$ cat src/rtl/fir_pkg.sv
// Shared types, defaults and width helpers for the TDM multi-channel FIR.
// Saturation is selected at build time with the FIR_SAT_EN macro.
package fir_pkg;

  typedef enum logic [1:0] {
    IDLE,
    MAC,
    OUT
  } fir_state_t;

  localparam int DEF_TAPS     = 16;
  localparam int DEF_BIT_PREC = 16;
  localparam int DEF_CHANNELS = 4;

  // Full product width plus enough guard bits to sum every tap without overflow.
  function automatic int fir_acc_w(input int bit_prec, input int taps);
    return 2 * bit_prec + $clog2(taps);
  endfunction

  typedef logic signed [DEF_BIT_PREC-1:0]                        sample_t;
  typedef logic signed [DEF_BIT_PREC-1:0]                        coef_t;
  typedef logic signed [fir_acc_w(DEF_BIT_PREC, DEF_TAPS)-1:0]   acc_t;

endpackage

$ cat src/rtl/fir_mac_unit.sv
// Shared multiply-accumulate datapath with round-half-up output shift.
// FIR_SAT_EN builds an output clamp; otherwise the result wraps to OUT_W.
module fir_mac_unit
  import fir_pkg::*;
#(
  parameter int BIT_PREC  = DEF_BIT_PREC,
  parameter int OUT_W     = 16,
  parameter int OUT_SHIFT = 15,
  parameter int ACC_W     = fir_acc_w(DEF_BIT_PREC, DEF_TAPS)
) (
  input  logic                       clk,
  input  logic                       rst,
  input  logic                       clr,
  input  logic                       en,
  input  logic signed [BIT_PREC-1:0] coef,
  input  logic signed [BIT_PREC-1:0] sample,
  output logic signed [OUT_W-1:0]    result
);

  localparam logic signed [ACC_W-1:0] RND_BIAS = ACC_W'(1) << (OUT_SHIFT - 1);
`ifdef FIR_SAT_EN
  localparam logic signed [ACC_W-1:0] OUT_MAX  = (ACC_W'(1) << (OUT_W - 1)) - ACC_W'(1);
  localparam logic signed [ACC_W-1:0] OUT_MIN  = -(ACC_W'(1) << (OUT_W - 1));
`endif

  logic signed [2*BIT_PREC-1:0] prod;
  logic signed [ACC_W-1:0]      prod_ext;
  logic signed [ACC_W-1:0]      acc;

  function automatic logic signed [ACC_W-1:0] round_shift(input logic signed [ACC_W-1:0] a);
    return (a + RND_BIAS) >>> OUT_SHIFT;
  endfunction

  function automatic logic signed [OUT_W-1:0] reduce_out(input logic signed [ACC_W-1:0] r);
`ifdef FIR_SAT_EN
    if (r > OUT_MAX) return OUT_W'(OUT_MAX);
    if (r < OUT_MIN) return OUT_W'(OUT_MIN);
`endif
    return OUT_W'(r);
  endfunction

  assign prod     = coef * sample;
  assign prod_ext = {{(ACC_W - 2*BIT_PREC){prod[2*BIT_PREC-1]}}, prod};

  always_ff @(posedge clk or posedge rst) begin
    if (rst)     acc <= '0;
    else if (clr) acc <= '0;
    else if (en)  acc <= acc + prod_ext;
  end

  assign result = reduce_out(round_shift(acc));

endmodule

$ cat src/rtl/fir_tdm.sv
// Time-multiplexed multi-channel FIR: control FSM, per-channel circular
// histories and a shared run-time coefficient bank around one MAC unit.
module fir_tdm
  import fir_pkg::*;
#(
  parameter int BIT_PREC  = DEF_BIT_PREC,
  parameter int TAPS      = DEF_TAPS,
  parameter int CHANNELS  = DEF_CHANNELS,
  parameter int OUT_W     = 16,
  parameter int OUT_SHIFT = 15,
  localparam int CH_W     = (CHANNELS > 1) ? $clog2(CHANNELS) : 1,
  localparam int AW       = $clog2(TAPS)
) (
  input  logic                       clk,
  input  logic                       rst,
  input  logic                       in_valid,
  output logic                       in_ready,
  input  logic [CH_W-1:0]            in_chan,
  input  logic signed [BIT_PREC-1:0] in_sample,
  input  logic                       coef_we,
  input  logic [AW-1:0]              coef_addr,
  input  logic signed [BIT_PREC-1:0] coef_data,
  output logic                       coef_drop,
  output logic                       out_valid,
  input  logic                       out_ready,
  output logic [CH_W-1:0]            out_chan,
  output logic signed [OUT_W-1:0]    out_sample,
  output logic                       busy
);

  localparam int ACC_W = fir_acc_w(BIT_PREC, TAPS);
  localparam int KW    = $clog2(TAPS + 1);

  fir_state_t                 state;
  logic [KW-1:0]              k;
  logic [CH_W-1:0]            ch_r;
  logic [AW-1:0]              wp   [CHANNELS];
  logic signed [BIT_PREC-1:0] hist [CHANNELS][TAPS];
  logic signed [BIT_PREC-1:0] coef [TAPS];

  logic                       chan_ok;
  logic                       accept;
  logic                       mac_en;
  logic [AW-1:0]              tap_idx;
  logic [AW-1:0]              rd_idx;
  int                         rd_tmp;
  logic signed [OUT_W-1:0]    mac_result;

  assign in_ready = (state == IDLE);
  assign busy     = (state != IDLE);
  assign chan_ok  = int'(in_chan) < CHANNELS;
  assign accept   = in_ready && in_valid && chan_ok;
  // k runs one past the last tap so the final product lands before the output is captured.
  assign mac_en   = (state == MAC) && (k != KW'(TAPS));
  assign tap_idx  = (k == KW'(TAPS)) ? '0 : AW'(k);

  // Tap k reads the sample written k acceptances ago on this channel.
  always_comb begin
    rd_tmp = int'(wp[ch_r]) - int'(k);
    if (rd_tmp < 0) rd_tmp = rd_tmp + TAPS;
    rd_idx = AW'(rd_tmp);
  end

  fir_mac_unit #(
    .BIT_PREC  (BIT_PREC),
    .OUT_W     (OUT_W),
    .OUT_SHIFT (OUT_SHIFT),
    .ACC_W     (ACC_W)
  ) u_mac (
    .clk    (clk),
    .rst    (rst),
    .clr    (accept),
    .en     (mac_en),
    .coef   (coef[tap_idx]),
    .sample (hist[ch_r][rd_idx]),
    .result (mac_result)
  );

  always_ff @(posedge clk or posedge rst) begin
    if (rst) begin
      state      <= IDLE;
      k          <= '0;
      ch_r       <= '0;
      out_valid  <= 1'b0;
      out_chan   <= '0;
      out_sample <= '0;
      coef_drop  <= 1'b0;
      for (int c = 0; c < CHANNELS; c++) begin
        wp[c] <= '0;
        for (int t = 0; t < TAPS; t++) hist[c][t] <= '0;
      end
      for (int t = 0; t < TAPS; t++) coef[t] <= '0;
    end else begin
      coef_drop <= coef_we && (state != IDLE);
      if (coef_we && state == IDLE) coef[coef_addr] <= coef_data;
      case (state)
        IDLE: begin
          if (accept) begin
            hist[in_chan][wp[in_chan]] <= in_sample;
            ch_r  <= in_chan;
            k     <= '0;
            state <= MAC;
          end
        end
        MAC: begin
          if (k == KW'(TAPS)) begin
            out_sample <= mac_result;
            out_chan   <= ch_r;
            out_valid  <= 1'b1;
            state      <= OUT;
          end else begin
            k <= k + KW'(1);
          end
        end
        OUT: begin
          if (out_ready) begin
            out_valid <= 1'b0;
            wp[ch_r]  <= (wp[ch_r] == AW'(TAPS - 1)) ? '0 : wp[ch_r] + AW'(1);
            state     <= IDLE;
          end
        end
        default: state <= IDLE;
      endcase
    end
  end

endmodule

$ cat config.mk
export PLATFORM = asap7
export DESIGN_NAME = fir_tdm
export DESIGN_NICKNAME = d
export VERILOG_FILES = /design/src/rtl/fir_pkg.sv /design/src/rtl/fir_mac_unit.sv /design/src/rtl/fir_tdm.sv
export SDC_FILE = /design/constraint.sdc
export NUM_CORES = 2
export LEC_CHECK = 0
export CAP_MARGIN = 15
export CORE_MARGIN = 1
export CORE_UTILIZATION = 64
export CORNER = TC
export CTS_CLUSTER_SIZE = 28
export DETAILED_ROUTE_END_ITERATION = 12
export DONT_BUFFER_PORTS = 1
export PLACE_DENSITY = 0.82
export SYNTH_ARGS = -nofsm -noshare
export SYNTH_HDL_FRONTEND = slang
export SYNTH_HIERARCHICAL = 1
export SYNTH_MINIMUM_KEEP_SIZE = 0
export SYNTH_SLANG_ARGS = --single-unit
$ cat constraint.sdc
# times in ps, capacitances in fF
create_clock -name clk -period 6280 [get_ports clk]
set_input_delay 1884 -clock clk [delete_from_list [all_inputs] [get_ports clk]]
set_output_delay 1884 -clock clk [all_outputs]
set_load 5 [all_outputs]
==> reports/metrics.csv <==
metric,value,unit
core-area,1880,µm²
synth.ff_latch_count,1356,
grt_pass1_wl,41500,µm
netlist_area,1210,µm²
h-tree-depth,3,
final_antenna_net_count,0,
drive_gt1_frac,0.294,
io_buffers,0,
nets,10000,
die_y,45.5,µm
post-route-period-util,0.373,
critPathMaxFanout,70,
min-delay-path-class,flip-flop to flip-flop,
die_x,45.5,µm
cts-root-buf,BUFx16f,
synthCells,8928,
finalCriticalPeriod,2343,ps
yosysWarnings,33,
reg2reg_to,u_mac/acc[30],
cts_resized,0,
slew_viol_final,140,
synthToLayoutAreaGrowth,5.25,%
tightest_slew,390,ps
synthFlopType,DFFASRHQNx1,
whs,59.7,ps
timing.rr.start,ch_r[0],
cts_tree,done,
reg2reg_depth,32,
crit_arrival,2465,ps
clock_skew,15.3,ps
clock-sinks,1356,
worstHoldPathCells,1,
criticalPathCategory,input port to asynchronous set/reset pin,
drt-pass1-iter-count,7,
wl,27100,µm
routed.top_layer,M6,
status,finished with violations,
dieArea,2070,µm²
synthArstFlopShare,1.00,
syn_area_per_cell,0.135,µm²
initial_utilization,0.645,
finalSetupTns,0,ps
wl_m4,4720,µm
gr-total-overflow,0,
cts_setup_buffers,0,
clk_pin_slew_worst_paths,17,ps
grt_pass1_vias,74300,
crit_required,6402,ps
wl_m2,8270,µm
start_kind,input port,
worstSetupEndpointType,asynchronous set/reset pin,
slew_headroom,-0.218,
synthDistinctLibCells,42,
gr-usage-all-layers,0.155,
fmax,0.427,GHz
dp_hpwl,16700,µm
clk_latency,105,ps
via_per_inst,8.27,
place.gp.congestion,0.600,
drtIter0Drc,2898,
cpMaxStageDelayCell,BUFx3,
cp_cell_sequence,INVx4 > BUFx3 > BUFx3 > BUFx3 > BUFx3,
cts_inserted_buffers,74,
rsz0062_at_grt,no,
wl_per_cell,2.67,µm
drcViolationCount,0,
hold_path.startpoint,out_valid,
crit_top_cell,BUFx3,
worst-r2r-setup-slack,4414,ps
hold_viol,0,
vias,84000,
fp-row-count,160,
n_antenna_cell,0,
violations,slew limit,
synth-seq-area-share,0.425,
cpPeakStageDelay,103,ps
ios,65,
setup_viol,0,
holdPathEnd,out_valid,
grt_max_degree,174,
hold_buffers,0,
cts_buffer_depth,3,
m3_length,13600,µm
cap_violations,0,
[how the worst max path moves through the flow]
| stage | startpoint | endpoint | slack [ps] | depth (start not counted) |
|---|---|---|---|---|
| floorplan | rst | ch_r[0] | 667 | 1 |
| global placement | rst | hist[49] | 3886 | 5 |
| detailed placement | rst | hist[58] | 3885 | 5 |
| CTS | rst | hist[895] | 3993 | 5 |
| global route | rst | hist[825] | 3926 | 5 |
| finish | rst | hist[830] | 3937 | 5 |
[metal layers]
layer | up-vias | GRT usage
M5 | 6 | 0.0214
M1 | 28800 | -
M7 | - | 0
M2 | 47100 | 0.387
M6 | 0 | 0
M3 | 7738 | 0.318
M4 | 372 | 0.0362
[critical path, delay by kind of cell]
| family | cells | cell delay (ps) |
|---|---|---|
| buffers and inverters | 5 | 426 |
[metrics by stage]
step	instance area [µm²]	instances	worst slack, ps	util
finish	1270	10200	3937	0.679
global route	1270	10200	3926	0.679
CTS	1270	10200	3993	0.678
detailed placement	1230	10000	3885	0.657
global placement	1230	10000	3886	0.657
floorplan	1270	10300	667	-
[cells by family after synthesis]
logic type,share of synthesized area
AOI/OAI and AO/OA,0.242
and+or+nand+nor,0.169
buffers and inverters,0.0913
DFF,0.425
adders and majority gates,0.0495
xor gates and xnor gates,0.0228
other,0.0000723
[registers in the layout, indices dropped and copies added, names as in the netlist]
register	flops
hist	1024
coef	256
u_mac/acc	31
out_sample	16
wp	16
k	5
ch_r	2
out_chan	2
state	2
coef_drop	1
out_valid	1
[cell usage in the layout (no fill, tap or decap), types with 15 or more instances in the layout]
cell         synthesis  final
XNOR2x2            104    104
TIEHIx1              2   1356
BUFx10               0     18
OAI21x1             30     30
AND2x2             279    279
OR3x1              362    362
AND4x1              16     16
AND3x1              62     62
NOR2x1              61     61
AO21x1             689    689
INVx4                3     15
OR2x2               40     40
OA211x2            647    647
MAJx2               44     44
BUFx3              105     88
AO33x2              55     55
NAND2x1           1493   1493
OA21x2            1366   1366
INVx1             1144   1142
DFFASRHQNx1       1356   1356
XOR2x2              65     65
BUFx24               0     69
FAx1               265    265
BUFx6f               6     15
[area by class of cell]
| type | count | area (µm²) |
|---|---|---|
| clock inverters | 32 | 3.66 |
| fillers | 9206 | 602 |
| multi-input cells | 5644 | 585 |
| clock buffers | 103 | 36.5 |
| tie cells | 1356 | 59.3 |
| inverters | 1149 | 50.5 |
| repair buffers | 113 | 12.4 |
| flip-flops and latches | 1356 | 514 |
| well taps | 401 | 11.7 |
[cells in the mapped netlist (all sizes together), types with 65 or more instances]
master        n  area (µm²)
AND2        283        25.0
AO21        690        60.4
DFFASRHQN  1356         514
BUF         777        60.1
OA21       1366         139
FA          265        54.1
XNOR2       107        17.2
OA211       647        75.5
INV        1149        50.4
NAND2      1493         131
OR3         363        31.8
XOR2         65        10.4
Power is not shown: default switching activity piles up to over one toggle a cycle in this logic, so the estimate is an artifact.
